The PDK used here is IHP SG13G2 with a modified .lib file: the timing, capacitance and power values were changed, while the .lef, .gds and wire RC files are unchanged. All results below are for the modified .lib, and differ from what the original PDK gives.

<file path="config.mk">
export PLATFORM = ihp-sg13g2
export DESIGN_NAME = elastic_stream_src_flat
export DESIGN_NICKNAME = d
export VERILOG_FILES = /design/src/rtl/elastic_stream_src_if.sv /design/src/rtl/elastic_stream_src.sv /design/src/flat_wrapper.sv
export SDC_FILE = /design/constraint.sdc
export NUM_CORES = 1
export LEC_CHECK = 0
export ABC_AREA = 1
export BUFFER_PORTS_ARGS = -buffer_cell sg13g2_buf_2
export CAP_MARGIN = 5
export CELL_PAD_IN_SITES_DETAIL_PLACEMENT = 1
export CELL_PAD_IN_SITES_GLOBAL_PLACEMENT = 1
export CORE_ASPECT_RATIO = 1.5
export CORE_UTILIZATION = 38
export CTS_CLUSTER_SIZE = 4
export DETAILED_ROUTE_END_ITERATION = 6
export LIB_FILES = /design/modified/sg13g2_stdcell_typ_1p20V_25C.lib
export PLACE_DENSITY_LB_ADDON = 0.1
export SLEW_MARGIN = 40
export SYNTH_ARGS = -nofsm -noshare
export SYNTH_HDL_FRONTEND = slang
export SYNTH_SLANG_ARGS = --single-unit
</file>
<file path="constraint.sdc">
create_clock -name clk -period 3.14 [get_ports clk]
set_clock_uncertainty 0.2 [all_clocks]
set_input_delay 0.314 -clock clk [delete_from_list [all_inputs] [get_ports clk]]
set_output_delay 0.314 -clock clk [all_outputs]
set_load 0.02 [all_outputs]
</file>
<file path="src/rtl/elastic_stream_src_if.sv">
// Valid/ready stream bundle between a word source and an elastic stage.
//   o_data  : payload, driven by the initiator
//   o_valid : payload valid, driven by the initiator
//   o_ready : downstream ready, driven by the target
// master modport is the initiator side, slave modport the target side.
interface elastic_stream_src_if #(
    parameter int unsigned DW = 32
) ();
    logic [DW-1:0] o_data;
    logic          o_valid;
    logic          o_ready;

    modport master (
        output o_data,
        output o_valid,
        input  o_ready
    );

    modport slave (
        input  o_data,
        input  o_valid,
        output o_ready
    );
endinterface

</file>
<file path="src/rtl/elastic_stream_src.sv">
// Programmable word source: emits cfg_count words base, base+step, ... on a
// valid/ready stream, optionally throttled by an LFSR-gated mask, and keeps
// per-job handshake and stall statistics.
//   clk, rst        : clock, synchronous active-high reset
//   cfg_start       : job start, honoured only while idle
//   cfg_count       : words in the job (0 gives an immediate done pulse)
//   cfg_base        : first payload value
//   cfg_step        : payload increment (wraps modulo 2^DW)
//   cfg_gap_mask    : valid throttle mask, 0 = full rate
//   strm            : stream initiator (o_data / o_valid / o_ready)
//   busy            : job running
//   done            : one-cycle completion pulse
//   sent_count      : handshakes in the current or last job
//   stall_count     : valid-without-ready cycles, saturating
module elastic_stream_src #(
    parameter int unsigned DW = 32,
    parameter int unsigned CW = 16
) (
    input  logic                clk,
    input  logic                rst,
    input  logic                cfg_start,
    input  logic [CW-1:0]       cfg_count,
    input  logic [DW-1:0]       cfg_base,
    input  logic [DW-1:0]       cfg_step,
    input  logic [3:0]          cfg_gap_mask,
    elastic_stream_src_if.master strm,
    output logic                busy,
    output logic                done,
    output logic [CW-1:0]       sent_count,
    output logic [CW-1:0]       stall_count
);

    typedef enum logic [1:0] {
        StIdle,
        StRun,
        StDone
    } state_e;

    localparam logic [7:0] LfsrSeed = 8'hA5;

    state_e        state_q, state_d;
    logic [CW-1:0] remaining_q, remaining_d;   // words not yet issued
    logic [DW-1:0] next_data_q, next_data_d;
    logic [DW-1:0] step_q, step_d;
    logic [3:0]    mask_q, mask_d;
    logic [7:0]    lfsr_q, lfsr_d;
    logic          valid_q, valid_d;
    logic [DW-1:0] data_q, data_d;
    logic [CW-1:0] sent_q, sent_d;
    logic [CW-1:0] stall_q, stall_d;

    logic handshake;
    logic gate_ok;
    logic lfsr_fb;

    assign handshake = valid_q & strm.o_ready;
    assign gate_ok   = ((lfsr_q[3:0] & mask_q) == 4'd0);
    // x^8 + x^6 + x^5 + x^4 + 1
    assign lfsr_fb   = lfsr_q[7] ^ lfsr_q[5] ^ lfsr_q[4] ^ lfsr_q[3];

    always_comb begin
        state_d     = state_q;
        remaining_d = remaining_q;
        next_data_d = next_data_q;
        step_d      = step_q;
        mask_d      = mask_q;
        lfsr_d      = lfsr_q;
        valid_d     = valid_q;
        data_d      = data_q;
        sent_d      = sent_q;
        stall_d     = stall_q;

        unique case (state_q)
            StIdle: begin
                if (cfg_start) begin
                    remaining_d = cfg_count;
                    next_data_d = cfg_base;
                    step_d      = cfg_step;
                    mask_d      = cfg_gap_mask;
                    lfsr_d      = LfsrSeed;
                    sent_d      = '0;
                    stall_d     = '0;
                    state_d     = (cfg_count != '0) ? StRun : StDone;
                end
            end

            StRun: begin
                lfsr_d = {lfsr_q[6:0], lfsr_fb};

                if (handshake) begin
                    sent_d = sent_q + 1'b1;
                end
                if (valid_q && !strm.o_ready && (stall_q != '1)) begin
                    stall_d = stall_q + 1'b1;
                end

                // A new word may only be presented when the slot is empty or
                // being drained this cycle; otherwise the current word holds.
                if ((!valid_q || handshake) && (remaining_q != '0) && gate_ok) begin
                    valid_d     = 1'b1;
                    data_d      = next_data_q;
                    next_data_d = next_data_q + step_q;
                    remaining_d = remaining_q - 1'b1;
                end else if (handshake) begin
                    valid_d = 1'b0;
                end

                // Only one word is ever in flight, so a handshake with nothing
                // left to issue is the final one.
                if (handshake && (remaining_q == '0)) begin
                    state_d = StDone;
                end
            end

            StDone: begin
                state_d = StIdle;
            end

            default: begin
                state_d = StIdle;
            end
        endcase
    end

    always_ff @(posedge clk) begin
        if (rst) begin
            state_q     <= StIdle;
            remaining_q <= '0;
            next_data_q <= '0;
            step_q      <= '0;
            mask_q      <= '0;
            lfsr_q      <= LfsrSeed;
            valid_q     <= 1'b0;
            data_q      <= '0;
            sent_q      <= '0;
            stall_q     <= '0;
        end else begin
            state_q     <= state_d;
            remaining_q <= remaining_d;
            next_data_q <= next_data_d;
            step_q      <= step_d;
            mask_q      <= mask_d;
            lfsr_q      <= lfsr_d;
            valid_q     <= valid_d;
            data_q      <= data_d;
            sent_q      <= sent_d;
            stall_q     <= stall_d;
        end
    end

    assign strm.o_valid = valid_q;
    assign strm.o_data  = data_q;
    assign busy         = (state_q == StRun);
    assign done         = (state_q == StDone);
    assign sent_count   = sent_q;
    assign stall_count  = stall_q;

endmodule

</file>
<file path="src/flat_wrapper.sv">
// flat-port wrapper written by rule: the top's interface ports become plain ports
module elastic_stream_src_flat 
#(
    parameter int unsigned DW = 32,
    parameter int unsigned CW = 16
)
  (clk, rst, cfg_start, cfg_count, cfg_base, cfg_step, cfg_gap_mask, busy, done, sent_count, stall_count, strm_o_data, strm_o_valid, strm_o_ready);
  elastic_stream_src_if #(.DW(DW)) strm_i ();
  input  logic clk;
  input  logic rst;
  input  logic cfg_start;
  input  logic [CW-1:0] cfg_count;
  input  logic [DW-1:0] cfg_base;
  input  logic [DW-1:0] cfg_step;
  input  logic [3:0] cfg_gap_mask;
  output logic busy;
  output logic done;
  output logic [CW-1:0] sent_count;
  output logic [CW-1:0] stall_count;
  output wire logic [$bits(strm_i.o_data)-1:0] strm_o_data;
  output wire logic [$bits(strm_i.o_valid)-1:0] strm_o_valid;
  input wire logic [$bits(strm_i.o_ready)-1:0] strm_o_ready;
  assign strm_o_data = strm_i.o_data;
  assign strm_o_valid = strm_i.o_valid;
  assign strm_i.o_ready = strm_o_ready;
  elastic_stream_src #(.DW(DW), .CW(CW)) u_core (.clk(clk), .rst(rst), .cfg_start(cfg_start), .cfg_count(cfg_count), .cfg_base(cfg_base), .cfg_step(cfg_step), .cfg_gap_mask(cfg_gap_mask), .strm(strm_i), .busy(busy), .done(done), .sent_count(sent_count), .stall_count(stall_count));
endmodule
</file>
<file path="ihp-sg13g2_excerpts/config.mk">
# Some lines of ihp-sg13g2/config.mk
# A value set with ?= is a default, which the design's own settings replace.
export DONT_USE_CELLS += \
sg13g2_lgcp_1 \
sg13g2_sighold \
sg13g2_slgcp_1 \
sg13g2_dfrbp_2
export IO_PLACER_V ?= Metal2
export IO_PLACER_H ?= Metal3
export MIN_ROUTING_LAYER    ?= Metal2
export MAX_ROUTING_LAYER    ?= Metal5
</file>
<file path="ihp-sg13g2_excerpts/tech.lef">
# Some lines of ihp-sg13g2/lef/sg13g2_tech.lef
LAYER Metal2
  TYPE ROUTING ;
  DIRECTION VERTICAL ;
  PITCH 0.48 ;
  WIDTH 0.20 ;
END Metal2
LAYER Metal3
  TYPE ROUTING ;
  DIRECTION HORIZONTAL ;
  PITCH 0.42 ;
  WIDTH 0.20 ;
END Metal3
LAYER Metal4
  TYPE ROUTING ;
  DIRECTION VERTICAL ;
  PITCH 0.48 ;
  WIDTH 0.20 ;
END Metal4
LAYER Metal5
  TYPE ROUTING ;
  DIRECTION HORIZONTAL ;
  PITCH 0.42 ;
  WIDTH 0.20 ;
END Metal5
# Some lines of ihp-sg13g2/lef/sg13g2_stdcell.lef
SITE CoreSite
  CLASS CORE ;
  SIZE 0.48 BY 3.78 ;
END CoreSite
</file>
<file path="ihp-sg13g2_excerpts/setRC.tcl">
# Some lines of ihp-sg13g2/setRC.tcl
# kohm/um and pF/um, for estimates until the routed wires are extracted.
set_layer_rc -layer Metal2 -resistance 2.53519E-03 -capacitance 1.69121E-04
set_layer_rc -layer Metal3 -resistance 1.54329E-03 -capacitance 1.82832E-04
set_layer_rc -layer Metal4 -resistance 6.31424E-04 -capacitance 1.66454E-04
set_layer_rc -layer Metal5 -resistance 6.84051E-04 -capacitance 8.57431E-05
set_wire_rc -signal -resistance 2.07259E-03 -capacitance 1.73072E-04
set_wire_rc -clock -resistance 2.48603E-03 -capacitance 1.44812E-04
</file>
<file path="ihp-sg13g2_excerpts/modified/cells.lib">
/* modified .lib (not the original values) */
/* An excerpt, not the whole library; the values are the modified ones that the flow read. Cells:
   for some kinds of gate, the type with the most total area after synthesis (run 1). It also covers
   part of the worst setup path after layout (run 1). Delay tables are given for some arcs of that
   path, cut to the rows and columns near its slews and loads. Where several tables fit an arc's
   edges, the slowest sets its delay; tables that set no delay on this path are left out. The other
   tables are samples, cut to their first index points. Other cells, attributes and tables are
   omitted. */
/* /design/modified/sg13g2_stdcell_typ_1p20V_25C.lib (modified) */
library (sg13g2_stdcell_typ_1p20V_25C) {
  delay_model : table_lookup;
  capacitive_load_unit (1,pf);
  leakage_power_unit : "1pW";
  time_unit : "1ns";
  voltage_unit : "1V";
  nom_voltage : 1.2;
  power_lut_template (POWER_7x7ds1) {
    variable_1 : input_transition_time;
    variable_2 : total_output_net_capacitance;
  }
  lu_table_template (TIMING_DELAY_7x7ds1) {
    variable_1 : input_net_transition;
    variable_2 : total_output_net_capacitance;
  }
  power_lut_template (passive_POWER_7x1ds1) {
    variable_1 : input_transition_time;
  }
  cell (sg13g2_a21oi_1) {
    area : 9.072;
    cell_leakage_power : 76.6996;
    pin (Y) {
      direction : "output";
      function : "!((A1*A2)+B1)";
      max_capacitance : 0.3;
      timing () {
        related_pin : "B1";
        timing_sense : negative_unate;
        timing_type : combinational;
        when : "(A1 * !A2)";
        cell_rise (TIMING_DELAY_7x7ds1) {
          index_1 ("0.0186, 0.0966, 0.174");
          index_2 ("0.001, 0.0234");
          values ( \
            "0.0287637, 0.115623", \
            "0.0464582, 0.138527", \
            "0.0572408, 0.16037" \
          );
        }
      }
      internal_power () {
        related_pin : "B1";
        rise_power (POWER_7x7ds1) {
          index_1 ("0.0186, 0.0966, 0.174");
          index_2 ("0.001, 0.0234, 0.039");
          values ( \
            "0.00174178, 0.0020893, 0.00205724", \
            "0.00169561, 0.00189601, 0.00193331", \
            "0.00181521, 0.00183655, 0.00188277" \
          );
        }
      }
    }
    pin (A1) {
      direction : "input";
      capacitance : 0.00397837;
    }
    pin (A2) {
      direction : "input";
      capacitance : 0.00402533;
    }
    pin (B1) {
      direction : "input";
      capacitance : 0.00379934;
    }
  }
  cell (sg13g2_and2_2) {
    area : 10.8864;
    pin (X) {
      direction : "output";
      function : "(A*B)";
      max_capacitance : 0.6;
      timing () {
        related_pin : "B";
        timing_sense : positive_unate;
        timing_type : combinational;
        cell_rise (TIMING_DELAY_7x7ds1) {
          index_1 ("0.0186, 0.0966");
          index_2 ("0.001, 0.0468");
          values ( \
            "0.0526928, 0.100173", \
            "0.0731915, 0.121102" \
          );
        }
      }
    }
    pin (A) {
      direction : "input";
      capacitance : 0.00345255;
    }
    pin (B) {
      direction : "input";
      capacitance : 0.00347238;
    }
  }
  cell (sg13g2_and3_1) {
    area : 12.7008;
    cell_leakage_power : 101.197;
    pin (X) {
      direction : "output";
      function : "(A*B*C)";
      max_capacitance : 0.3;
    }
    pin (A) {
      direction : "input";
      capacitance : 0.00344858;
    }
    pin (B) {
      direction : "input";
      capacitance : 0.0034196;
    }
    pin (C) {
      direction : "input";
      capacitance : 0.00343057;
    }
  }
  cell (sg13g2_buf_1) {
    area : 7.2576;
    cell_leakage_power : 134.587;
    pin (X) {
      direction : "output";
      function : "A";
      max_capacitance : 0.3;
      timing () {
        related_pin : "A";
        timing_sense : positive_unate;
        timing_type : combinational;
        cell_rise (TIMING_DELAY_7x7ds1) {
          index_1 ("0.0186, 0.0966, 0.174");
          index_2 ("0.001, 0.0234, 0.039, 0.0648");
          values ( \
            "0.0392637, 0.0910989, 0.125524, 0.182347", \
            "0.0655497, 0.11789, 0.152371, 0.209105", \
            "0.0819925, 0.134915, 0.169331, 0.22616" \
          );
        }
      }
    }
    pin (A) {
      direction : "input";
      capacitance : 0.00269343;
    }
  }
  cell (sg13g2_dfrbpq_1) {
    area : 48.9888;
    cell_leakage_power : 393.097;
    pin (Q) {
      direction : "output";
      function : "IQ";
      max_capacitance : 0.3;
      timing () {
        related_pin : "CLK";
        timing_sense : non_unate;
        timing_type : rising_edge;
        cell_rise (TIMING_DELAY_7x7ds1) {
          index_1 ("0.0186, 0.0966");
          index_2 ("0.001, 0.0234");
          values ( \
            "0.157875, 0.223772", \
            "0.195822, 0.262299" \
          );
        }
      }
    }
    pin (CLK) {
      direction : "input";
      capacitance : 0.00326822;
      internal_power () {
        rise_power (passive_POWER_7x1ds1) {
          index_1 ("0.0186, 0.0966");
          values ( \
            "0.00927931, 0.00895482" \
          );
        }
      }
    }
    pin (D) {
      direction : "input";
      capacitance : 0.00167515;
    }
    pin (RESET_B) {
      direction : "input";
      capacitance : 0.00600226;
    }
    ff (IQ,IQN) {
      clear : "RESET_B'";
      clocked_on : "CLK";
      next_state : "D";
    }
  }
  cell (sg13g2_inv_1) {
    area : 5.4432;
    cell_leakage_power : 52.9227;
    pin (Y) {
      direction : "output";
      function : "!(A)";
      max_capacitance : 0.3;
    }
    pin (A) {
      direction : "input";
      capacitance : 0.00378503;
    }
  }
  cell (sg13g2_inv_2) {
    area : 7.2576;
    pin (Y) {
      direction : "output";
      function : "!(A)";
      max_capacitance : 0.6;
      timing () {
        related_pin : "A";
        timing_sense : negative_unate;
        timing_type : combinational;
        cell_rise (TIMING_DELAY_7x7ds1) {
          index_1 ("0.0186, 0.0966");
          index_2 ("0.001, 0.0468, 0.078");
          values ( \
            "0.0148419, 0.0699707, 0.105866", \
            "0.0279407, 0.105174, 0.142509" \
          );
        }
      }
    }
    pin (A) {
      direction : "input";
      capacitance : 0.00749084;
    }
  }
  cell (sg13g2_nand2_1) {
    area : 7.2576;
    cell_leakage_power : 60.1217;
    pin (Y) {
      direction : "output";
      function : "!(A*B)";
      max_capacitance : 0.3;
    }
    pin (A) {
      direction : "input";
      capacitance : 0.00334768;
    }
    pin (B) {
      direction : "input";
      capacitance : 0.00345462;
    }
  }
  cell (sg13g2_nand3_1) {
    area : 9.072;
    pin (Y) {
      direction : "output";
      function : "!(A*B*C)";
      max_capacitance : 0.3;
      timing () {
        related_pin : "A";
        timing_sense : negative_unate;
        timing_type : combinational;
        cell_fall (TIMING_DELAY_7x7ds1) {
          index_1 ("0.0186, 0.0966");
          index_2 ("0.001, 0.0234");
          values ( \
            "0.0439296, 0.180243", \
            "0.0694206, 0.217081" \
          );
        }
      }
    }
    pin (A) {
      direction : "input";
      capacitance : 0.00334053;
    }
    pin (B) {
      direction : "input";
      capacitance : 0.00349101;
    }
    pin (C) {
      direction : "input";
      capacitance : 0.00345584;
    }
  }
  cell (sg13g2_nor2_1) {
    area : 7.2576;
    cell_leakage_power : 114.434;
    pin (Y) {
      direction : "output";
      function : "!(A+B)";
      max_capacitance : 0.3;
    }
    pin (A) {
      direction : "input";
      capacitance : 0.00279743;
    }
    pin (B) {
      direction : "input";
      capacitance : 0.00268554;
    }
  }
  cell (sg13g2_nor2_2) {
    area : 10.8864;
    pin (Y) {
      direction : "output";
      function : "!(A+B)";
      max_capacitance : 0.3;
      timing () {
        related_pin : "B";
        timing_sense : negative_unate;
        timing_type : combinational;
        cell_rise (TIMING_DELAY_7x7ds1) {
          index_1 ("0.0186, 0.0966, 0.174");
          index_2 ("0.001, 0.0234, 0.039, 0.0648");
          values ( \
            "0.0205002, 0.0655494, 0.0956835, 0.145042", \
            "0.034046, 0.0879397, 0.118751, 0.168455", \
            "0.0410164, 0.106665, 0.140201, 0.191274" \
          );
        }
      }
    }
    pin (A) {
      direction : "input";
      capacitance : 0.00533905;
    }
    pin (B) {
      direction : "input";
      capacitance : 0.00515597;
    }
  }
  cell (sg13g2_o21ai_1) {
    area : 9.072;
    cell_leakage_power : 82.316;
    pin (Y) {
      direction : "output";
      function : "!((A1+A2)*B1)";
      max_capacitance : 0.3;
      timing () {
        related_pin : "A2";
        timing_sense : negative_unate;
        timing_type : combinational;
        cell_fall (TIMING_DELAY_7x7ds1) {
          index_1 ("0.0966, 0.174, 0.3294");
          index_2 ("0.001, 0.0234");
          values ( \
            "0.0356624, 0.0961824", \
            "0.0429046, 0.112662", \
            "0.051472, 0.139199" \
          );
        }
      }
      internal_power () {
        related_pin : "B1";
        rise_power (POWER_7x7ds1) {
          index_1 ("0.0186, 0.0966, 0.174");
          index_2 ("0.001, 0.0234, 0.039");
          values ( \
            "0.00160531, 0.00209212, 0.00208489", \
            "0.00145993, 0.00186839, 0.00190533", \
            "0.00160048, 0.00173127, 0.00186052" \
          );
        }
      }
    }
    pin (A1) {
      direction : "input";
      capacitance : 0.003911;
    }
    pin (A2) {
      direction : "input";
      capacitance : 0.0038751;
    }
    pin (B1) {
      direction : "input";
      capacitance : 0.00372317;
    }
  }
  cell (sg13g2_or2_1) {
    area : 9.072;
    cell_leakage_power : 75.8307;
    pin (X) {
      direction : "output";
      function : "(A+B)";
      max_capacitance : 0.3;
      timing () {
        related_pin : "A";
        timing_sense : positive_unate;
        timing_type : combinational;
        cell_rise (TIMING_DELAY_7x7ds1) {
          index_1 ("0.0186, 0.0966, 0.174");
          index_2 ("0.001, 0.0234, 0.039");
          values ( \
            "0.032129, 0.0697344, 0.0944912", \
            "0.0533123, 0.091216, 0.116003", \
            "0.0669733, 0.105372, 0.130136" \
          );
        }
      }
    }
    pin (A) {
      direction : "input";
      capacitance : 0.00313531;
    }
    pin (B) {
      direction : "input";
      capacitance : 0.00291734;
    }
  }
  cell (sg13g2_tiehi) {
    area : 7.2576;
    cell_leakage_power : 37.1623;
    pin (L_HI) {
      direction : "output";
      function : "1";
    }
  }
  cell (sg13g2_xnor2_1) {
    area : 14.5152;
    cell_leakage_power : 126.599;
    pin (Y) {
      direction : "output";
      function : "!(A^B)";
      max_capacitance : 0.3;
      timing () {
        related_pin : "A";
        timing_sense : non_unate;
        timing_type : combinational;
        cell_rise (TIMING_DELAY_7x7ds1) {
          index_1 ("0.0186, 0.0966");
          index_2 ("0.001, 0.0234");
          values ( \
            "0.0299179, 0.102528", \
            "0.0450658, 0.120221" \
          );
        }
      }
    }
    pin (A) {
      direction : "input";
      capacitance : 0.0062964;
    }
    pin (B) {
      direction : "input";
      capacitance : 0.00569891;
    }
  }
}
</file>
Results with the modified .lib:
After elaboration in Yosys (flattened, before gate mapping) --
Index checks and enable logic that the tools add are counted.
Storage, ports and cells: register bits after elaboration 159, input bits 88, output and inout bits 67
Operators by class: add/sub/neg operators 4, equality and inequality tests 8, multiplexer cells 19, bitwise operators 5, reduce and logical (&&, ||, !) cells 23
Operators with widths (number):
- case mux 16 bit (2 select lines) | 3
- 2-to-1 mux 16 bit | 5
- 2-to-1 mux 32 bit | 2
- case mux 32 bit (2 select lines) | 1
- adder 16 x 1 -> 16 bit (second input constant) | 2
- adder 32 bit | 1
- nonzero test 16 bit | 2
- zero test 16 bit | 1
- != test 16 bit (second input constant) | 1
- case mux 8 bit (2 select lines) | 1
- subtractor 16 x 1 -> 16 bit (second input constant) | 1
- AND reduction 2 bit | 5
- AND reduction 3 bit | 3
- 2-to-1 mux 8 bit | 1
- != test 2 x 1 -> 1 bit (second input constant) | 4
- 2-to-1 mux 2 bit | 3
- logical AND 1 bit | 5
- bitwise AND 4 bit | 1
- zero test 4 bit | 1
- case mux 2 bit (2 select lines) | 1
- nonzero test 2 bit | 2
- bitwise XOR 1 bit | 3
- equality test 2 x 1 -> 1 bit (second input constant) | 1
- equality test 2 bit (second input constant) | 1
- other kinds (6) | 8

Logic depth before layout (Yosys ltp) --
Gate-level depths: netlist (run 1).
depth in word-level cells 6, mapped depth 39, mapped depth without buffers 39

Worst setup path before layout (run 1) --
Ideal clock, no wire load.
path type reg2reg, start point register u_core.stall_q[0] (netlist: u_core.stall_count[0]), end point register u_core.stall_q[1] (netlist: u_core.stall_count[1]), library setup time 0.119 ns, data arrival time 1.527 ns, required time 2.821 ns, slack 1.293 ns, cell stages (with the launch flop) 28, period minus slack after synthesis 1.847 ns, path through dfrbpq_1 and2_2 nand2_2 nor2_2 nand2_2 inv_2 nand2_2 inv_2 nand2_2 inv_2 nand2_2 inv_2 nand2_2 inv_2 nand2_2 inv_2 nand2_2 inv_2 nand2_2 inv_2 nand3_1 nor3_2 nor3_1 nor2_2 buf_8 buf_8 o21ai_1 a21oi_1
Between the ends: word-level cells in the longest chain between the ends 4
Ends and longest elaborated chain:
- start: declaration | line elastic_stream_src.sv:50 | logic [CW-1:0] stall_q, stall_d;
- start signal: assignment | line elastic_stream_src.sv:147 | stall_q <= stall_d;
- branches (longest 4 deep; another with adder 16 x 1 -> 16 bit)
Several ways; the timed one is not identified. The select of a mux whose other input is x is not followed. A chain may end at the register's enable or synchronous reset.

Worst setup path in the final report (run 1) --
start point register u_core.stall_q[1] (netlist: u_core.stall_count[1]), end point register u_core.stall_q[6] (netlist: u_core.stall_count[6])
The elaborated chain is that of the path after synthesis.

The excerpt's cells in the synthesized netlist (run 1) --
Cells by type:
- dfrbpq_1 | number 159, area 7789.2 um^2
- a21oi_1 | number 163, area 1478.7 um^2
- o21ai_1 | number 135, area 1224.7 um^2
- nor2_1 | number 161, area 1168.5 um^2
- inv_1 | number 136, area 740.3 um^2
- buf_1 | number 41, area 297.6 um^2
- xnor2_1 | number 18, area 261.3 um^2
- nand2_1 | number 32, area 232.2 um^2
- nor2_2 | number 17, area 185.1 um^2
- inv_2 | number 20, area 145.2 um^2
- or2_1 | number 8, area 72.6 um^2
- and3_1 | number 3, area 38.1 um^2
- nand3_1 | number 3, area 27.2 um^2
- and2_2 | number 1, area 10.9 um^2
- tiehi | number 1, area 7.3 um^2
- other types (19) | number 230, area 2715.8 um^2
- all cells | number 1128, area 16394.5 um^2

Slew, load and delay along the final worst setup path (run 1) --
With extracted wires. A load is pins plus wire; the timer also models wire resistance, so a delay can differ from the table's value at that load.
Launch: path type reg2reg, clock arrival at the launching flip-flop 0.3033 ns
Arcs:
- dfrbpq_1 | pins CLK to Q, transitions rise to rise, wire delay to the input 0.0000 ns, input transition 0.0223 ns, load 0.0200 pF, cell delay 0.2154 ns
- and2_2 | pins B to X, transitions rise to rise, wire delay to the input 0.0001 ns, input transition 0.0893 ns, load 0.0179 pF, cell delay 0.0889 ns
- nand2_2 | pins A to Y, transitions rise to fall, wire delay to the input 0.0002 ns, input transition 0.0329 ns, load 0.0128 pF, cell delay 0.0585 ns
- nor2_2 | pins B to Y, transitions fall to rise, wire delay to the input 0.0001 ns, input transition 0.0546 ns, load 0.0188 pF, cell delay 0.0658 ns
- nand2_2 | pins A to Y, transitions rise to fall, wire delay to the input 0.0002 ns, input transition 0.0638 ns, load 0.0083 pF, cell delay 0.0578 ns
- inv_2 | pins A to Y, transitions fall to rise, wire delay to the input 0.0001 ns, input transition 0.0436 ns, load 0.0177 pF, cell delay 0.0417 ns
- nand2_2 | pins A to Y, transitions rise to fall, wire delay to the input 0.0002 ns, input transition 0.0382 ns, load 0.0083 pF, cell delay 0.0499 ns
- inv_2 | pins A to Y, transitions fall to rise, wire delay to the input 0.0000 ns, input transition 0.0438 ns, load 0.0174 pF, cell delay 0.0412 ns
- nand2_2 | pins A to Y, transitions rise to fall, wire delay to the input 0.0002 ns, input transition 0.0376 ns, load 0.0087 pF, cell delay 0.0505 ns
- inv_2 | pins A to Y, transitions fall to rise, wire delay to the input 0.0001 ns, input transition 0.0463 ns, load 0.0156 pF, cell delay 0.0395 ns
- nand2_2 | pins A to Y, transitions rise to fall, wire delay to the input 0.0001 ns, input transition 0.0350 ns, load 0.0080 pF, cell delay 0.0481 ns
- inv_2 | pins A to Y, transitions fall to rise, wire delay to the input 0.0000 ns, input transition 0.0456 ns, load 0.0176 pF, cell delay 0.0421 ns
- (+5 left out)
- inv_2 | pins A to Y, transitions fall to rise, wire delay to the input 0.0001 ns, input transition 0.0439 ns, load 0.0175 pF, cell delay 0.0415 ns
- nand2_2 | pins A to Y, transitions rise to fall, wire delay to the input 0.0002 ns, input transition 0.0379 ns, load 0.0113 pF, cell delay 0.0566 ns
- inv_2 | pins A to Y, transitions fall to rise, wire delay to the input 0.0000 ns, input transition 0.0504 ns, load 0.0117 pF, cell delay 0.0352 ns
- nand3_1 | pins A to Y, transitions rise to fall, wire delay to the input 0.0001 ns, input transition 0.0295 ns, load 0.0143 pF, cell delay 0.1290 ns
- nor3_2 | pins C to Y, transitions fall to rise, wire delay to the input 0.0001 ns, input transition 0.1395 ns, load 0.0049 pF, cell delay 0.0637 ns
- nor3_1 | pins C to Y, transitions rise to fall, wire delay to the input 0.0000 ns, input transition 0.0560 ns, load 0.0061 pF, cell delay 0.0322 ns
- nor2_2 | pins B to Y, transitions fall to rise, wire delay to the input 0.0000 ns, input transition 0.0360 ns, load 0.0297 pF, cell delay 0.0826 ns
- buf_1 | pins A to X, transitions rise to rise, wire delay to the input 0.0003 ns, input transition 0.0907 ns, load 0.0251 pF, cell delay 0.1195 ns
- buf_1 | pins A to X, transitions rise to rise, wire delay to the input 0.0002 ns, input transition 0.0857 ns, load 0.0287 pF, cell delay 0.1256 ns
- buf_1 | pins A to X, transitions rise to rise, wire delay to the input 0.0004 ns, input transition 0.0971 ns, load 0.0394 pF, cell delay 0.1530 ns
- o21ai_1 | pins A2 to Y, transitions rise to fall, wire delay to the input 0.0004 ns, input transition 0.1308 ns, load 0.0050 pF, cell delay 0.0504 ns
- a21oi_1 | pins B1 to Y, transitions fall to rise, wire delay to the input 0.0000 ns, input transition 0.0354 ns, load 0.0033 pF, cell delay 0.0415 ns
At the end point: data arrival time 2.2747 ns, required time 3.1230 ns, slack 0.8483 ns

Results with the modified .lib:
==> impl_metrics.tcl, run 1 <==
set metrics [dict create \
    grtUsagemetal3 0.1267 \
    synth_comb_area_leader "simple AND/OR/NAND/NOR gates" \
    dieWidth_um 204.6 \
    synthMuxAreaShare 0 \
    busiest_layer "Metal2" \
    synth_xor_area_frac 0.02479 \
    yosysUniqueCellTypes 34 \
    powerDensity_nw_per_um2 271.6 \
    coreArea_um2 42150 \
    critPathKind "reg -> reg" \
    synthSimpleGateAreaFrac 0.2043 \
    fillCellCount 2950 \
    grtUsageTotal 0.08731 \
    multi_input_area_um2 7098 \
    clk_latency_ps 310 \
    drive_gt1_frac 0.1869 \
    crit_path_max_incr_delay_ps 220 \
    die_y_um 289.4 \
    first_iter_violations 308 \
    fin_setup_tns_ps 0 \
    cp_max_fo 8 \
    clock-sinks 159 \
    first_pass_iters 4 \
    grt_pass1_vias 9191 \
    layout.cell_area.non_filler_um2 21720 \
    ioPinCount 155 \
    gpl.final_weighted_congestion 0.5048 \
    drt_wl_total_um 38290 \
    cp.arrival_ps 2270 \
    worstPathRequired_ps 3120 \
    hpwl_um 30250 \
    final-seq-area_um2 7789 \
    cts.path.max_buffers 3 \
    violations "fanout limit" \
    clk_pin_slew_ps 20 \
    irDropWorstVdd_uv 3505 \
    finalMaxSlewViolations 0 \
    area_growth_pct 32.50 \
    max_freq_ghz 0.4364 \
    tap_cells 0 \
    dieArea_um2 59210 \
    cts_tree "done" \
    yosysWarningCount 1 \
    slew-limit-headroom 0.9010 \
    cp_top_family "simple AND/OR/NAND/NOR gates" \
    vias_per_cell 5.356 \
    drv_fanout 1 \
    synth.ff_latch_count 159 \
    worstMarginPinSlew_ps 248.3 \
    outcome "finished, violations left" \
    cap_violations 0 \
    yosysSeqAreaShare 0.4751 \
    place_ws_ps 836.6 \
    p_leak_nw 912.8 \
    rsz0062_at_grt "false" \
    wl_per_cell_um 24.10 \
    cts-root-buf "buf_8" \
    crit_path_top_delay_cell "dfrbpq_1" \
    synth_cells 1128 \
    grt_overflow 0 \
    synth-compound-area-share 0.2038 \
    grt_start_max_net_pins 17 \
    hold_viol_final 0 \
    numCtsBuffers 49 \
    antenna_found_initial 0 \
    ctsResizeCount 0 \
    cp-end-kind "flop" \
    critPathLaunchType "flop" \
    route.vias.total 8510 \
    post-route-worst-setup-slack_ps 848.3 \
    grtUsagemetal2 0.2305 \
    crit_top_cell "nand2_2" \
    port_buffers 154 \
    start_util 0.3889 \
    final_nets 1678 \
    hold_class "in -> reg" \
    netlist_area_um2 16390 \
    htree_levels 5 \
    period_minus_slack_ps 2292 \
    placed_area_um2 18940 \
    ys.flop_type "dfrbpq_1" \
    antenna-diode-count 0 \
    period_share 0.7298 \
    worstPathBufferInverterCount 11 \
    postSynthAreaPerCell_um2 14.53 \
    finalSetupViolCount 0 \
    fp-row-count 66 \
    grtUsagemetal4 0.002807 \
    power_w 0.005901 \
    drc 0 \
    grt_first_pass_wirelength_um 60450 \
    ant_nets 0 \
]
==> synthesized netlist by cell type, types with 7 or more instances <==
master | number | area, µm²
a21oi_1 | 163 | 1479
nor2_1 | 161 | 1168
dfrbpq_1 | 159 | 7789
inv_1 | 136 | 740.3
o21ai_1 | 135 | 1225
nor3_1 | 54 | 489.9
buf_1 | 41 | 297.6
nand2_1 | 32 | 232.2
nor2b_2 | 31 | 393.7
a221oi_1 | 30 | 435.5
nor2b_1 | 22 | 199.6
inv_2 | 20 | 145.2
xnor2_1 | 18 | 261.3
nor2_2 | 17 | 185.1
nor3_2 | 11 | 179.6
a22oi_1 | 10 | 108.5
buf_2 | 10 | 90.72
xor2_1 | 10 | 145.2
nand2_2 | 9 | 97.98
nand2b_1 | 8 | 72.58
or2_1 | 8 | 72.58
buf_8 | 7 | 165.1
nor4_1 | 7 | 76.20
==> worst paths after layout <==
path | endpoint | slack, ps | depth (start not counted) | from
max | u_core.stall_count[6] | 850 | 28 | u_core.stall_count[1]
min reg2reg | u_core.state_q[1] | 70 | 1 | u_core.state_q[1]
max reg2reg | u_core.stall_count[6] | 850 | 28 | u_core.stall_count[1]
min | u_core.remaining_q[14] | 10 | 3 | cfg_count[14]
==> area by class of cell <==
cell class / count / share of cell area
Tie cell: 159 / 0.05312
Multi-Input combinational cell: 750 / 0.3267
Clock buffer: 50 / 0.06966
Timing Repair Buffer: 314 / 0.1503
Inverter: 157 / 0.04159
Sequential cell: 159 / 0.3586
==> worst register-to-register path: cells and delay by family, from the launching register on <==
| kind | cells | stage delay (ps) |
|---|---|---|
| and+or+nand+nor | 15 | 940 |
| buffers and inverters | 11 | 720 |
| DFF | 1 | 220 |
| AOI/OAI and AO/OA | 2 | 90 |
==> sequential cells by signal, summed over array words and instances (netlist names) <==
signal	flops
u_core.mask_q	4
u_core.stall_count	16
u_core.strm.o_data	32
u_core.next_data_q	32
u_core.remaining_q	16
u_core.lfsr_q	8
u_core.sent_count	16
u_core.strm.o_valid	1
u_core.step_q	32
u_core.state_q	2
==> routing by layer <==
| layer | part of all wire | wire, µm | vias to the layer above |
|---|---|---|---|
| Metal5 | 0 | 0 | - |
| Metal4 | 0.025 | 967 | 0 |
| Metal3 | 0.40 | 15430 | 87 |
| Metal2 | 0.57 | 21900 | 3784 |
| Metal1 | - | - | 4639 |
==> logic make-up after synthesis <==
| family | after synthesis |
|---|---|
| AOI/OAI and AO/OA | 345 |
| xor gates and xnor gates | 28 |
| and+or+nand+nor | 377 |
| buffers and inverters | 218 |
| other | 1 |
| DFF | 159 |
==> stage by stage <==
step	util	hold slack, ps	cells
2_1_floorplan	-	39.70	1286
3_3_place_gp	0.4493	55.67	1461
3_5_place_dp	0.4493	62.09	1461
4_1_cts	0.5154	0.2722	1589
5_1_grt	0.5154	12.73	1589
6_report	0.5154	12.34	1589
==> where the power goes <==
part / switching, W / total (W) / internal (W)
Clock: 0.000780 / 0.00208 / 0.00130
Sequential: 0.000127 / 0.00270 / 0.00258
Combinational: 0.000700 / 0.00111 / 0.000413
Total: 0.00161 / 0.00590 / 0.00429
==> placed cells by master (no fill, tap or decap) <==
| cell type | count |
|---|---|
| nand2_1 | 32 |
| nand2b_1 | 8 |
| nor2_2 | 17 |
| nand3_1 | 3 |
| or2_1 | 8 |
| and2_1 | 4 |
| buf_1 | 82 |
| dlygate4sd3_1 | 78 |
| and2_2 | 1 |
| buf_2 | 155 |
| tiehi | 159 |
| buf_8 | 33 |
| a21oi_2 | 3 |
| a21o_1 | 4 |
| nand3b_1 | 2 |
| o21ai_1 | 135 |
| nand4_1 | 4 |
| inv_8 | 1 |
| nor4_1 | 7 |
| xnor2_1 | 18 |
| inv_1 | 136 |
| nand2_2 | 9 |
| nor3_2 | 11 |
| nor3_1 | 54 |
| nor2_1 | 161 |
| inv_2 | 20 |
| dfrbpq_1 | 159 |
| and3_1 | 3 |
| buf_16 | 16 |
| xor2_1 | 10 |
| nor2b_2 | 31 |
| a221oi_1 | 30 |
| a21oi_1 | 163 |
| nor2b_1 | 22 |
| a22oi_1 | 10 |
==> timing repair <==
action / in CTS / in global routing
setup buffers: 0 / 0
hold buffers: 78 / 0
endpoints found under the hold margin: 78 / 0
Note: power is estimated with default switching activity, not from simulation.
==> run 2, diff against run 1 <==
Clock period 3.14 ns to 2.3 ns, I/O delays scaled along.
Results with the modified .lib:
==> run 2 against run 1 <==
Effect of this change: the flow still finishes with violations (fanout limit); first-iteration DRC count up 21%; combinational power up 39%; sequential share of layout area down 0.36 points; worst setup slack worse by 670 ps; via count down 0.45%; design area up 1.0%; global-route usage about the same; utilization up 0.53 points.
==> impl_metrics.tcl, run 2 (synthesis results as in run 1) <==
set metrics [dict create \
    htree_levels 5 \
    grt_start_max_net_pins 17 \
    final_common_cell "a21oi_1" \
    cp-end-kind "flop" \
    finalMaxSlewViolations 0 \
    area_growth_pct 33.88 \
    cts.path.max_buffers 3 \
    dieArea_um2 59210 \
    crit_path_top_delay_cell "dfrbpq_1" \
    worstMarginPinSlew_ps 282.6 \
    hold_viol_final 0 \
    gpl.final_weighted_congestion 0.4971 \
    ioPinCount 155 \
    most-common-layout-cells "a21oi_1, nor2_1, buf_2, tiehi, dfrbpq_1" \
    clock-sinks 159 \
    cts_tree "done" \
    critPathLaunchType "flop" \
    p_leak_nw 904.4 \
    grt_overflow 0 \
    first_pass_iters 4 \
    outcome "finished, violations left" \
    hold_class "reg -> reg" \
    fp-row-count 66 \
    tap_cells 0 \
    antenna-diode-count 0 \
    hold_depth 2 \
    cp.arrival_ps 2090 \
    crit_path_max_incr_delay_ps 200 \
    reg2reg_depth 30 \
    period_share 0.9221 \
    cap_violations 0 \
    drv_fanout 1 \
    worstPathRequired_ps 2270 \
    start_util 0.3889 \
    port_buffers 154 \
    cp_max_fo 8 \
    hpwl_um 30270 \
    route.vias.total 8472 \
    vias_per_cell 5.275 \
    coreArea_um2 42150 \
    die_y_um 289.4 \
    clk_latency_ps 310 \
    dieWidth_um 204.6 \
    cts-root-buf "buf_8" \
    drt_wl_total_um 38350 \
    drc 0 \
    period_minus_slack_ps 2121 \
    fin_setup_tns_ps 0 \
    critPathKind "reg -> reg" \
    grt_pass1_vias 9104 \
    first_iter_violations 374 \
    violations "fanout limit" \
    rsz0062_at_grt "false" \
    clk_pin_slew_ps 20 \
    final_nets 1695 \
    slew-limit-headroom 0.8873 \
    grt_first_pass_wirelength_um 60360 \
    wl_per_cell_um 23.88 \
    drive_gt1_frac 0.1899 \
    max_freq_ghz 0.4715 \
    ant_nets 0 \
    powerDensity_nw_per_um2 368.7 \
    power_w 0.008092 \
    antenna_found_initial 0 \
    grtUsageTotal 0.08716 \
    irDropWorstVdd_uv 15450 \
    finalSetupViolCount 0 \
    numCtsBuffers 49 \
]
[run 2: changes by cell type in the layout (fill, tap and decap cells not counted), sizes merged]
cell	delta
dlygate4sd3	+9
buf	+8
[run 2: final cells by class]
cell class / count / area (µm²)
fill: 2992 / 20200
timing repair buffer: 331 / 3489
tie: 159 / 1154
clock buffer: 50 / 1513
multi-input combinational: 750 / 7098
inverter: 157 / 903.6
sequential: 159 / 7791
[run 2: worst paths after layout]
path	from	endpoint	slack (ps)
hold / removal	u_core.next_data_q[18]	u_core.next_data_q[18]	70
setup reg to reg	u_core.remaining_q[0]	u_core.next_data_q[15]	180
setup / recovery	u_core.remaining_q[0]	u_core.next_data_q[15]	180
hold reg to reg	u_core.next_data_q[18]	u_core.next_data_q[18]	70
[run 2: repair_timing]
| action | CTS | global route |
|---|---|---|
| hold buffers | 87 | 0 |
| endpoints found under the setup margin | 0 | 15 |
| setup buffers | 0 | 1 |
| endpoints found under the hold margin | 89 | 0 |
| gates resized for setup | 0 | 3 |
[run 2: power by group]
group,internal (W),total (W),switching [W]
clock network,0.00178,0.00286,0.00108
logic,0.000582,0.00154,0.000963
registers,0.00352,0.00369,0.000172
[run 2: layer usage]
layer	vias to the layer above	track usage	routed length [µm]
Metal4	0	0.003767	790
Metal5	-	0	0
Metal2	3708	0.2329	22510
Metal3	84	0.1236	15050
Metal1	4680	-	-
[run 2: critical path, delay by kind of cell, from the launching register on]
family	cells	cell delay, ps
AO/OA/AOI/OAI	2	120
buffers and inverters	13	660
flip-flops	1	200
AND/OR/NAND/NOR	15	830
[run 2: per-stage QoR]
step | util | instances | instance area [µm²] | setup WS [ps] | hold WS (ps)
2_1_floorplan | - | 1286 | 17540 | 453.2 | 39.70
3_3_place_gp | 0.4507 | 1468 | 19000 | 172.1 | 59.42
3_5_place_dp | 0.4507 | 1468 | 19000 | 132.3 | 60.01
4_1_cts | 0.5203 | 1605 | 21930 | 121.0 | 65.98
5_1_grt | 0.5207 | 1606 | 21950 | 3.334 | 89.04
6_report | 0.5207 | 1606 | 21950 | 179.2 | 71.03
==> run 3, diff against run 2 <==
Settings changed: CTS_BUF_LIST set to sg13g2_buf_8 sg13g2_buf_16.
Results with the modified .lib:
==> run 3 against run 2 <==
Effect of this change: first-iteration DRC count fell by 1.1%; clock power barely moved; design area barely moved; the flow still finishes with violations (fanout limit); worst setup slack got worse by 0.88 ps; final cell count unchanged; sequential cell count unchanged.
==> impl_metrics.tcl, run 3 (synthesis results as in run 1) <==
set metrics [dict create \
    outcome "finished, violations left" \
    violations "fanout limit" \
    cts-root-buf "buf_8" \
    period_minus_slack_ps 2122 \
    hold_depth 2 \
    dieWidth_um 204.6 \
    drc 0 \
    fp-row-count 66 \
    htree_levels 5 \
    cp_max_fo 8 \
    cts_tree "done" \
    r2r-start "u_core.remaining_q[0]" \
    worstMarginPinSlew_ps 282.6 \
    first_iter_violations 370 \
    antenna_found_initial 0 \
    reg2reg_depth 30 \
    grt_pass1_vias 9106 \
    worstPathBufferInverterCount 13 \
    final_nets 1695 \
    crit_path_top_delay_cell "dfrbpq_1" \
    p_leak_nw 904.5 \
    powerDensity_nw_per_um2 368.4 \
    r2r_slack_ps 180 \
    drt_wl_total_um 38360 \
    antenna-diode-count 0 \
    route.vias.total 8471 \
    final_common_cell "a21oi_1" \
    ioPinCount 155 \
    critPathLaunchType "flop" \
    clk_pin_slew_ps 20 \
    max_freq_ghz 0.4713 \
    hold_viol_final 0 \
    first_pass_iters 4 \
    hpwl_um 30270 \
    port_buffers 154 \
    worstPathRequired_ps 2270 \
    grt_start_max_net_pins 17 \
    dieArea_um2 59210 \
    finalMaxSlewViolations 0 \
    cts.path.max_buffers 3 \
    slew-limit-headroom 0.8873 \
    min_from "u_core.next_data_q[18]" \
    wl_per_cell_um 23.88 \
    cap_violations 0 \
    start_util 0.3889 \
    numCtsBuffers 49 \
    ant_nets 0 \
    fin_setup_tns_ps 0 \
    die_y_um 289.4 \
    cp_top_family "simple AND/OR/NAND/NOR gates" \
    worstReg2RegEnd "u_core.next_data_q[15]" \
    rsz0062_at_grt "false" \
    critPathKind "reg -> reg" \
    clk_latency_ps 310 \
    coreArea_um2 42150 \
    drv_fanout 1 \
    gpl.final_weighted_congestion 0.4971 \
    place_ws_ps 132.3 \
    drive_gt1_frac 0.1893 \
    finalSetupViolCount 0 \
    cp-end-kind "flop" \
    hold_class "reg -> reg" \
    grt_overflow 0 \
    post-route-worst-setup-slack_ps 178.3 \
    whs_endpoint "u_core.next_data_q[18]" \
    irDropWorstVdd_uv 15450 \
    most-common-layout-cells "a21oi_1, nor2_1, buf_2, tiehi, dfrbpq_1" \
    period_share 0.9225 \
    cp.arrival_ps 2090 \
    tap_cells 0 \
    clock-sinks 159 \
    area_growth_pct 33.85 \
    grtUsageTotal 0.08716 \
    grt_first_pass_wirelength_um 60390 \
    crit_path_max_incr_delay_ps 200 \
    vias_per_cell 5.275 \
]
## run 3: power breakdown
group	switching (W)	internal (W)	total [W]
sequential	0.000172	0.00352	0.00369
combinational	0.000963	0.000582	0.00155
clock	0.00108	0.00177	0.00285
## run 3: area by class of cell
type	count	area [µm²]
clock buffer	49	1504
clock inverter	1	5.443
fill	2991	20210
inverter	157	903.6
multi-input combinational	750	7098
sequential	159	7791
tie	159	1154
timing repair buffer	331	3489
## run 3: metal layers
metal   vias to the layer above  track usage  routed length [µm]
Metal1                     4681            -                   -
Metal3                       80       0.1236               15070
Metal5                        -            0                   0
Metal2                     3710       0.2329               22510
Metal4                        0     0.003767                 773
## run 3: stage by stage
| step | instances | total power (W) | instance area, µm² | util | hold WS, ps |
|---|---|---|---|---|---|
| 2_1_floorplan | 1286 | 0.004751 | 17540 | - | 39.70 |
| 3_3_place_gp | 1468 | 0.005148 | 19000 | 0.4507 | 59.42 |
| 3_5_place_dp | 1468 | 0.005175 | 19000 | 0.4507 | 60.01 |
| 4_1_cts | 1605 | 0.008148 | 21930 | 0.5202 | 65.98 |
| 5_1_grt | 1606 | 0.008483 | 21950 | 0.5206 | 89.04 |
| 6_report | 1606 | 0.008085 | 21950 | 0.5206 | 71.90 |
## run 3: worst max path at each step
stage	startpoint	endpoint	slack, ps	cells past startpoint
3_5_place_dp	u_core.stall_count[0]	u_core.stall_count[7]	130	27
2_1_floorplan	u_core.stall_count[0]	u_core.stall_count[1]	450	27
5_1_grt	u_core.remaining_q[0]	u_core.next_data_q[15]	3	30
4_1_cts	u_core.stall_count[0]	u_core.stall_count[7]	120	27
6_report	u_core.remaining_q[0]	u_core.next_data_q[15]	180	30
3_3_place_gp	u_core.stall_count[0]	u_core.stall_count[6]	170	27
## run 3: worst reg2reg max path: cells and delay by family (launching register included)
family,cells,stage delay [ps]
simple gates,15,830
buf+inv,13,660
flops,1,200
compound gates,2,120
## run 3: what timing repair did
item	in CTS	in global routing
endpoints found under the setup margin	0	15
hold buffers	87	0
gates resized for setup	0	3
setup buffers	0	1
hold endpoints to repair	89	0
